<file path="src/rtl/mc_ctrl_pkg.sv">
// mc_ctrl_pkg: shared encodings for the multi-cycle RV32I control FSM (PC select, opcodes, alu_op, wb_sel, op class)
package mc_ctrl_pkg;
  localparam logic [1:0] PC_STEP = 2'b00;
  localparam logic [1:0] PC_JP_R = 2'b01;
  localparam logic [1:0] PC_JP_F = 2'b10;
  localparam logic [1:0] PC_HOLD = 2'b11;
  localparam logic [6:0] OP_R    = 7'b0110011;
  localparam logic [6:0] OP_I    = 7'b0010011;
  localparam logic [6:0] OP_LUI  = 7'b0110111;
  localparam logic [6:0] OP_LW   = 7'b0000011;
  localparam logic [6:0] OP_SW   = 7'b0100011;
  localparam logic [6:0] OP_BR   = 7'b1100011;
  localparam logic [6:0] OP_JAL  = 7'b1101111;
  localparam logic [6:0] OP_JALR = 7'b1100111;
  localparam logic [1:0] ALU_ADD    = 2'b00;
  localparam logic [1:0] ALU_FUNCT  = 2'b01;
  localparam logic [1:0] ALU_SUB    = 2'b10;
  localparam logic [1:0] ALU_PASS_B = 2'b11;
  localparam logic [1:0] WB_ALU  = 2'b00;
  localparam logic [1:0] WB_MEM  = 2'b01;
  localparam logic [1:0] WB_LINK = 2'b10;
  localparam logic [2:0] F3_BEQ = 3'b000;
  typedef struct packed {
    logic r;
    logic i;
    logic lui;
    logic lw;
    logic sw;
    logic br;
    logic jal;
    logic jalr;
  } op_class_t;
  function automatic logic is_known(input op_class_t c);
    return |c;
  endfunction
endpackage

</file>
<file path="src/rtl/mc_ctrl_opclass.sv">
// mc_ctrl_opclass: maps an opcode to a one-hot instruction class (all zero for unknown opcodes)
module mc_ctrl_opclass
  import mc_ctrl_pkg::*;
(
  input  logic [6:0] opcode,
  output op_class_t  cls
);
  always_comb begin
    cls.r    = opcode == OP_R;
    cls.i    = opcode == OP_I;
    cls.lui  = opcode == OP_LUI;
    cls.lw   = opcode == OP_LW;
    cls.sw   = opcode == OP_SW;
    cls.br   = opcode == OP_BR;
    cls.jal  = opcode == OP_JAL;
    cls.jalr = opcode == OP_JALR;
  end
endmodule

</file>
<file path="src/rtl/mc_ctrl_fsm.sv">
// mc_ctrl_fsm: FETCH/DECODE/EXEC/MEM/WB control sequencer for the multi-cycle RV32I CPU.
// CTRL_ILLEGAL_HALT_EN: unknown opcodes park the machine in HALT instead of retiring as a NOP.
module mc_ctrl_fsm
  import mc_ctrl_pkg::*;
(
  input  logic       clk,
  input  logic       rst,
  input  logic [6:0] opcode,
  input  logic [2:0] funct3,
  input  logic       alu_zero,
  input  logic       mem_ready,
  output logic       pc_write,
  output logic [1:0] pc_update_sel,
  output logic       ir_write,
  output logic       rs_write,
  output logic       alu_b_sel,
  output logic [1:0] alu_op,
  output logic       mem_read,
  output logic       mem_write,
  output logic       reg_write,
  output logic [1:0] wb_sel,
  output logic       retire,
  output logic       halted
);
  localparam logic [2:0] S_FETCH  = 3'd0;
  localparam logic [2:0] S_DECODE = 3'd1;
  localparam logic [2:0] S_EXEC   = 3'd2;
  localparam logic [2:0] S_MEM    = 3'd3;
  localparam logic [2:0] S_WB     = 3'd4;
`ifdef CTRL_ILLEGAL_HALT_EN
  localparam logic [2:0] S_HALT   = 3'd5;
`endif
  logic [2:0] state, state_nx;
  logic [6:0] op_q;
  logic [2:0] f3_q;
  logic [6:0] dec_op;
  op_class_t  cls;
  logic       taken, pc_we;
  logic [1:0] pc_sel;
  // DECODE classifies the live IR opcode; later states use the latched copy
  assign dec_op = (state == S_DECODE) ? opcode : op_q;
  mc_ctrl_opclass u_opclass (.opcode(dec_op), .cls(cls));
  assign taken = (f3_q == F3_BEQ) ? alu_zero : ~alu_zero;
  always_ff @(posedge clk) begin
    if (rst) begin
      state <= S_FETCH;
      op_q  <= '0;
      f3_q  <= '0;
    end else begin
      state <= state_nx;
      if (state == S_DECODE) begin
        op_q <= opcode;
        f3_q <= funct3;
      end
    end
  end
  always_comb begin
    state_nx  = state;
    pc_we     = 1'b0;
    pc_sel    = PC_STEP;
    ir_write  = 1'b0;
    rs_write  = 1'b0;
    alu_b_sel = 1'b0;
    alu_op    = ALU_ADD;
    mem_read  = 1'b0;
    mem_write = 1'b0;
    reg_write = 1'b0;
    wb_sel    = WB_ALU;
    retire    = 1'b0;
    case (state)
      S_FETCH: begin
        mem_read = 1'b1;
        if (mem_ready) begin
          ir_write = 1'b1;
          pc_we    = 1'b1;
          state_nx = S_DECODE;
        end
      end
      S_DECODE: begin
        rs_write = 1'b1;
        if (is_known(cls)) state_nx = S_EXEC;
`ifdef CTRL_ILLEGAL_HALT_EN
        else state_nx = S_HALT;
`else
        else begin
          retire   = 1'b1;
          state_nx = S_FETCH;
        end
`endif
      end
      S_EXEC: begin
        if (cls.r | cls.i | cls.lui) begin
          alu_op    = cls.lui ? ALU_PASS_B : ALU_FUNCT;
          alu_b_sel = ~cls.r;
          state_nx  = S_WB;
        end else if (cls.lw | cls.sw) begin
          alu_b_sel = 1'b1;
          state_nx  = S_MEM;
        end else if (cls.br) begin
          alu_op   = ALU_SUB;
          pc_we    = taken;
          pc_sel   = PC_JP_R;
          retire   = 1'b1;
          state_nx = S_FETCH;
        end else begin
          alu_b_sel = cls.jalr;
          pc_we     = 1'b1;
          pc_sel    = cls.jalr ? PC_JP_F : PC_JP_R;
          reg_write = 1'b1;
          wb_sel    = WB_LINK;
          retire    = 1'b1;
          state_nx  = S_FETCH;
        end
      end
      S_MEM: begin
        alu_b_sel = 1'b1;
        mem_read  = cls.lw;
        mem_write = cls.sw;
        if (mem_ready) begin
          retire   = cls.sw;
          state_nx = cls.lw ? S_WB : S_FETCH;
        end
      end
      S_WB: begin
        reg_write = 1'b1;
        wb_sel    = cls.lw ? WB_MEM : WB_ALU;
        retire    = 1'b1;
        state_nx  = S_FETCH;
      end
`ifdef CTRL_ILLEGAL_HALT_EN
      S_HALT: state_nx = S_HALT;
`endif
      default: state_nx = S_FETCH;
    endcase
    if (rst) begin
      pc_we     = 1'b0;
      ir_write  = 1'b0;
      rs_write  = 1'b0;
      alu_b_sel = 1'b0;
      alu_op    = ALU_ADD;
      mem_read  = 1'b0;
      mem_write = 1'b0;
      reg_write = 1'b0;
      wb_sel    = WB_ALU;
      retire    = 1'b0;
    end
  end
  assign pc_write      = pc_we;
  assign pc_update_sel = pc_we ? pc_sel : PC_HOLD;
`ifdef CTRL_ILLEGAL_HALT_EN
  assign halted = (state == S_HALT) & ~rst;
`else
  assign halted = 1'b0;
`endif
endmodule

</file>
<file path="config.mk">
export PLATFORM = ihp-sg13g2
export DESIGN_NAME = mc_ctrl_fsm
export DESIGN_NICKNAME = d
export VERILOG_FILES = /design/src/rtl/mc_ctrl_pkg.sv /design/src/rtl/mc_ctrl_opclass.sv /design/src/rtl/mc_ctrl_fsm.sv
export SDC_FILE = /design/constraint.sdc
export NUM_CORES = 1
export LEC_CHECK = 0
export BUFFER_PORTS_ARGS = -buffer_cell sg13g2_buf_1
export CORE_AREA = 18 18 81 84
export DETAILED_ROUTE_END_ITERATION = 10
export DIE_AREA = 0 0 99 102
export PLACE_DENSITY = 0.77
export SYNTH_ARGS = -nofsm -noshare
export SYNTH_HDL_FRONTEND = slang
export SYNTH_HIERARCHICAL = 1
export SYNTH_SLANG_ARGS = --single-unit
</file>
<file path="constraint.sdc">
create_clock -name clk -period 3.8 [get_ports clk]
set_input_delay 0.76 -clock clk [delete_from_list [all_inputs] [get_ports clk]]
set_output_delay 0.76 -clock clk [all_outputs]
set_load 0.01 [all_outputs]
</file>
Word-level counts from Yosys, hierarchy flattened --
Index checks and enable logic that the tools add are counted.
Word-level totals: bits in registers 13, logic and storage cells 83
Operators by class: mux-type cells 57, bitwise gates (word level) 5, equal/unequal tests 14, reduce and logical (&&, ||, !) cells 4
Operator list (count):
- 2-bit two-way mux | 18
- 1-bit two-way mux | 27
- 7-bit by 6-bit equality test with 1-bit output, second input constant | 3
- 7-bit equality test, second input constant | 3
- 3-bit two-way mux | 4
- 3-bit case mux with 4 select lines | 1
- 1-bit case mux with 2 select lines | 4
- 8-bit OR reduction | 1
- 7-bit by 2-bit equality test with 1-bit output, second input constant | 1
- 7-bit by 5-bit equality test with 1-bit output, second input constant | 1
- 7-bit two-way mux | 1
- 3-bit by 2-bit equality test with 1-bit output, second input constant | 2
- 3-bit zero test | 2
- 2-bit inequality test, second input constant | 2
- 1-bit case mux with 4 select lines | 1
- 2-bit case mux with 2 select lines | 1
- 3-bit by 1-bit equality test with 1-bit output, second input constant | 1
- 3-bit equality test, second input constant | 1
- 1-bit OR | 3
- 1-bit inverter | 2
- 2-bit AND reduction | 1

Logic depth before layout (Yosys ltp) --
Gate-level depths: netlist of the first run.
depth in word-level cells 9, mapped depth 12, depth with buffers taken out 9

Cells and area by module --
The synthesis of the first run kept the hierarchy.
Modules (own cells, without submodules):
- mc_ctrl_fsm | area each 1618.4 µm², cells each 110, sequential area each 636.9 µm², times used 1
- mc_ctrl_opclass | area each 205.0 µm², cells each 17, sequential area each 0.0 µm², times used 1

Worst setup path before layout of the first run --
Ideal clock, no wire load.
path type input -> output, start input opcode[3], end output alu_b_sel, arrival time 1.687 ns, slack 1.353 ns, stages 8, data required time 3.040 ns, cell sequence mux2_2 nand3b_1 buf_4 nor4_2 nor2_1 nand3_1 a21oi_1 nor3_1
RTL lines:
- from (decl) | line mc_ctrl_fsm.sv:8 | input logic [6:0] opcode,
- to (decl) | line mc_ctrl_fsm.sv:16 | output logic alu_b_sel,

==> qor.txt, run 1 <==
Commonest non-fill, non-tap cell in the layout - buf_1
Switching Power - 51.72 µW
Violation count after the first detailed-routing iteration - 152
Footprint of the multi-input gates - 0.001047 mm²
N_diodes - 0
GRT Util Overall - 5.298%
DP Worst Slack - 0.9106 ns
Critical Path Stages - 11
Die width - 99 µm
Fmax - 0.3188 GHz
Post-synthesis average cell area - 14.36 µm²
CP max stage delay - 0.31 ns
Leakage - 123.2 nW
HPWL after detailed placement - 3053 µm
CTS root buf - buf_2
Cell taking the most area after synthesis - dfrbpq_1
TritonCTS Buffers - 3
Power Total - 274.7 µW
Final setup margin - 0.6633 ns
Longest Clk Path Bufs - 2
Status - finished clean
Clock skew - 0.01190 ns
Max-slew headroom - 87.39%
Die height - 102 µm
Cells after DPL - 165
Register area share after synthesis - 34.93%
# hold bufs at CTS - 0
WP data required - 3.04 ns
Critical Path Start - state[0]
Layout fillers - 256
# DRC - 0
Maximum vdd drop - 0.9644 mV
Sequential power share - 69.4%
Worst setup endpoint - pc_update_sel[1]
CTS H-Tree Depth - 1
Clock latency at the later pin of the worst-skew pair - 0.18 ns
Initial antenna violation count - 0
Top_reg_cell synth - dfrbpq_1
Area growth from synthesis to layout - 14.73%
Commonest non-fill, non-tap cells in the layout - buf_1 (34), dfrbpq_1 (13), tiehi (13)
Vias in the first global route - 990
Final slew viol count - 0
Worst r2r path cells - 10
Routed wl Metal4 - 98 µm
Max FO, Critical Path - 7
Drt total wl - 3636 µm
Reg-to-Reg Start - state[0]
Arr. time, crit path - 2.38 ns
Final Cell Area - 0.002092 mm²
Synthesized area - 0.001823 mm²
Sw Share - 18.83%
Register area - 636.9 µm²
First-pass GRT wire length - 6091 µm
Final Wtd Congestion - 0.4739
N_taps - 0
Vias after detailed routing - 961
Comb power frac - 13.6%
Initial Util - 45.48%
Share of layout cells above drive strength 1 - 9.467%
Metal2 WL - 2168 µm
Final Core Density - 52.17%
Cell mode on critical path - buf_1
Wirelength per Cell - 21.51 µm
Synth area leaders - dfrbpq_1 (35%), mux2_2 (7.7%), nor2b_1 (5.5%), nor3_1 (5.5%), a21oi_1 (5.0%)
Grt ovf - 0
#FFs+latches synth - 13
Non-filler cells in the finished layout - 169
Buffers on Ports - 27
Family with the most delay on the worst path - simple AND/OR/NAND/NOR gates
CTS tree - built
Clock Pin Slew Worst Setup and Hold Paths - 0.09 ns
Remaining antenna violation count - 0
WS Path Type - reg -> out
Max-fanout violation count - 0
Core area - 0.004010 mm²
PD cells - 131.3 mW/mm²
Pint - 222.8 µW
Hold/Removal Path Class - reg -> reg
Setup_tns - 0 ns
Via density - 5.686
CP bufs+invs - 2
CP cell instances - nand2b_2 > nor2_2 > buf_1 > mux2_2 > nand3b_1 > nor4_2 > nor2_1 > nand4_1 > a21oi_1 > o21ai_1 > buf_1
Die area - 0.01010 mm²
WHS - 0.3284 ns
CP endpoint kind - output pin
Area fraction of the dominant cell type after synthesis - 34.93%
Syn Inst Count - 127
RSZ-0062 raised after global routing - no
Largest net degree at the start of global routing - 9
Metal3 wire len - 1368 µm
Minimum clock period - 3.137 ns
Worst path slowest cell - nor4_2
RR Endpoint - state[0]
Number of max-cap violations - 0
Slew @ Worst Pin - 0.3163 ns
CP startpoint kind - register
Area post-placement - 0.002059 mm²
Final Hold Viols - 0
R2R setup slack - 1.54 ns
DRT Pass-1 Iters - 4
# clock sinks - 13
Synth cell types - 31
Nets - 184
Endpoints failing setup - 0
Final Cycle Share - 82.54%
Power share of the clock group - 17.0%
Row cnt - 17
Postcts setup bufs - 0
Boundary Pins - 29
Yosys warns - 4
Post-cts resize count - 0
-- worst min-delay path, stage by stage (launching register included) --
cell      delay [ns]
dfrbpq_1        0.20
o21ai_1         0.05
a21oi_1         0.06
-- Yosys cell counts (2+ instances only) --
master / n
nor2_1: 8
nor4_2: 3
nand2b_1: 6
nor3_1: 11
or2_1: 6
buf_8: 2
mux2_2: 7
inv_1: 5
nand3b_1: 4
buf_1: 5
o21ai_1: 9
dfrbpq_1: 13
nor2b_1: 11
a21oi_1: 10
nand4_1: 2
nand3_1: 6
nand2_1: 5
-- worst min-delay path by stage --
stage	from	endpoint	slack (ns)	cells past startpoint
after floorplan	f3_q[1]	f3_q[1]	0.29	2
after global placement	f3_q[2]	f3_q[2]	0.30	2
after detailed placement	f3_q[2]	f3_q[2]	0.31	2
after CTS	f3_q[2]	f3_q[2]	0.33	2
after global routing	f3_q[2]	f3_q[2]	0.35	2
final	f3_q[2]	f3_q[2]	0.33	2
-- metal layers --
metal / up-vias / track usage, % / part of all wire [%]
Metal1: 518 / - / -
Metal2: 423 / 14.67 / 60
Metal3: 20 / 7.284 / 38
Metal4: 0 / 0 / 2.7
Metal5: - / 0 / 0
-- cell type report --
cell class	instances	area share, %
inverters	5	1.301
multi-input cells	99	50.04
flip-flops and latches	13	30.44
clock inverters	1	0.2602
tie cells	14	4.857
repair buffers	34	11.80
clock buffers	3	1.301
-- power by group through the flow --
stage,Sequential (mW),Clock (mW),Combinational (mW)
floorplan,0.195,0,0.0282
global placement,0.195,0,0.0357
detailed placement,0.195,0,0.0369
CTS,0.191,0.0486,0.0372
global route,0.190,0.0540,0.0415
finish,0.191,0.0467,0.0373
-- registers in the layout (all words and copies together), names as in the netlist --
name / count
f3_q: 3
op_q: 7
state: 3
-- cells by family (layout without fill, tap and decap cells) --
family                 count (synthesis)  in the layout  synth area share [%]
XOR/XNOR                               1              1                0.7960
other                                  2             14                0.7960
AND/OR/NAND/NOR                       70             70                 38.21
flip-flops                            13             13                 34.93
multiplexers                           7              7                 7.662
AO/OA/AOI/OAI                         21             21                 10.74
buffers and inverters                 13             43                 6.866
No activity file was read; power rests on OpenSTA's default activity.
==> run 2: changes to the inputs <==
clock period = 3 ns   (was 3.8 ns; I/O delays follow)
==> qor.txt, run 2 (synthesis gave the netlist of run 1 again) <==
Final Cycle Share - 92.79%
Hold/Removal Path Class - reg -> reg
Register bank with the most flops - op_q
Slew @ Worst Pin - 0.2813 ns
Initial Util - 45.48%
Commonest non-fill, non-tap cells in the layout - buf_1 (39), dfrbpq_1 (13), tiehi (13)
Violation count after the first detailed-routing iteration - 79
# DRC - 0
WP data required - 2.40 ns
Comb power frac - 13.7%
Sequential power share - 69.0%
Final Hold Viols - 0
Pint - 282.6 µW
WS Path Type - reg -> out
Status - finished clean
# hold bufs at CTS - 0
Power share of the clock group - 17.3%
Longest Clk Path Bufs - 2
N_diodes - 0
PD cells - 163.8 mW/mm²
Switching Power - 67.20 µW
CP endpoint kind - output pin
Remaining antenna violation count - 0
Leakage - 121.1 nW
Minimum clock period - 2.784 ns
CTS tree - built
Largest register FFs - 7
Number of max-cap violations - 0
N_taps - 0
GRT Util Overall - 5.413%
Area post-placement - 0.002059 mm²
Sw Share - 19.21%
# clock sinks - 13
Buffers on Ports - 27
Via density - 5.994
Layout fillers - 253
Grt ovf - 0
CTS H-Tree Depth - 1
Arr. time, crit path - 2.18 ns
Commonest non-fill, non-tap cell in the layout - buf_1
Final Wtd Congestion - 0.4837
Vias in the first global route - 995
HPWL after detailed placement - 3154 µm
Wirelength per Cell - 21.98 µm
Final Cell Area - 0.002136 mm²
Vias after detailed routing - 1043
Initial antenna violation count - 0
Final slew viol count - 0
Fmax - 0.3592 GHz
Max-fanout violation count - 0
First-pass GRT wire length - 6206 µm
CP startpoint kind - register
WHS - 0.3403 ns
Maximum vdd drop - 1.906 mV
Drt total wl - 3825 µm
Area growth from synthesis to layout - 17.11%
Core area - 0.004010 mm²
Endpoints failing setup - 0
Register area - 636.9 µm²
Row cnt - 17
Largest net degree at the start of global routing - 9
Share of layout cells above drive strength 1 - 9.770%
Clock skew - 0.007637 ns
Die area - 0.01010 mm²
Max FO, Critical Path - 7
Largest registers - op_q (7), f3_q (3), state (3)
Footprint of the multi-input gates - 0.001054 mm²
CTS root buf - buf_2
Boundary Pins - 29
Die width - 99 µm
Clock latency at the later pin of the worst-skew pair - 0.18 ns
DRT Pass-1 Iters - 4
Max-slew headroom - 88.78%
Die height - 102 µm
Nets - 189
TritonCTS Buffers - 3
Clock Pin Slew Worst Setup and Hold Paths - 0.09 ns
run 2: cell count changes in the layout (fill, tap and decap cells not counted), sizes merged:
cell,before,now
buf,37,42
run 2: final cells by class:
cell class	instances	area share (%)
Clock buffer	3	1.274
Tie cell	14	4.758
Inverter	5	1.274
Sequential cell	13	29.82
Multi-Input combinational cell	99	49.36
Clock inverter	1	0.2549
Timing Repair Buffer	39	13.25
run 2: timing repair:
item | CTS | global route
resized for setup | 0 | 1
setup buffers | 0 | 5
endpoints found under the setup margin | 0 | 7
run 2: layer usage:
layer | vias to the layer above | wire length, µm | track usage [%]
Metal1 | 528 | - | -
Metal2 | 449 | 2049 | 14.67
Metal3 | 66 | 1415 | 7.246
Metal4 | 0 | 360 | 0.5642
Metal5 | - | 0 | 0
run 2: power groups by stage:
stage / combinational [mW] / clock [mW] / sequential [mW]
floorplan: 0.0358 / 0 / 0.246
global placement: 0.0459 / 0 / 0.247
detailed placement: 0.0467 / 0 / 0.247
CTS: 0.0470 / 0.0634 / 0.241
global route: 0.0534 / 0.0685 / 0.241
finish: 0.0480 / 0.0604 / 0.242
run 2: final timing paths:
path	from	endpoint	slack (ns)	cells past startpoint
setup / recovery	state[0]	reg_write	0.22	12
hold / removal	f3_q[2]	f3_q[2]	0.34	2
setup reg to reg	state[0]	state[1]	0.89	12
hold reg to reg	f3_q[2]	f3_q[2]	0.34	2
run 2: stage by stage:
step	utilization [%]	instances	setup WS (ns)	power, mW	setup TNS (ns)
after floorplan	-	139	0.8689	0.2822	0
after global placement	51.36	165	0.4437	0.2928	0
after detailed placement	51.36	165	0.3037	0.2939	0
after CTS	52.17	169	0.05881	0.3516	0
after global routing	53.26	174	-0.01123	0.3630	-0.01552
final	53.26	174	0.2162	0.3499	0
run 2: critical path, cell delays in order, from the launching register on:
cell	delay (ns)
dfrbpq_1	0.27
nand2b_2	0.13
nor2_2	0.17
buf_1	0.18
mux2_2	0.22
nand3b_1	0.14
buf_1	0.12
nor4_2	0.04
nor2_1	0.19
nand3b_1	0.22
o21ai_1	0.13
and2_1	0.10
buf_1	0.08
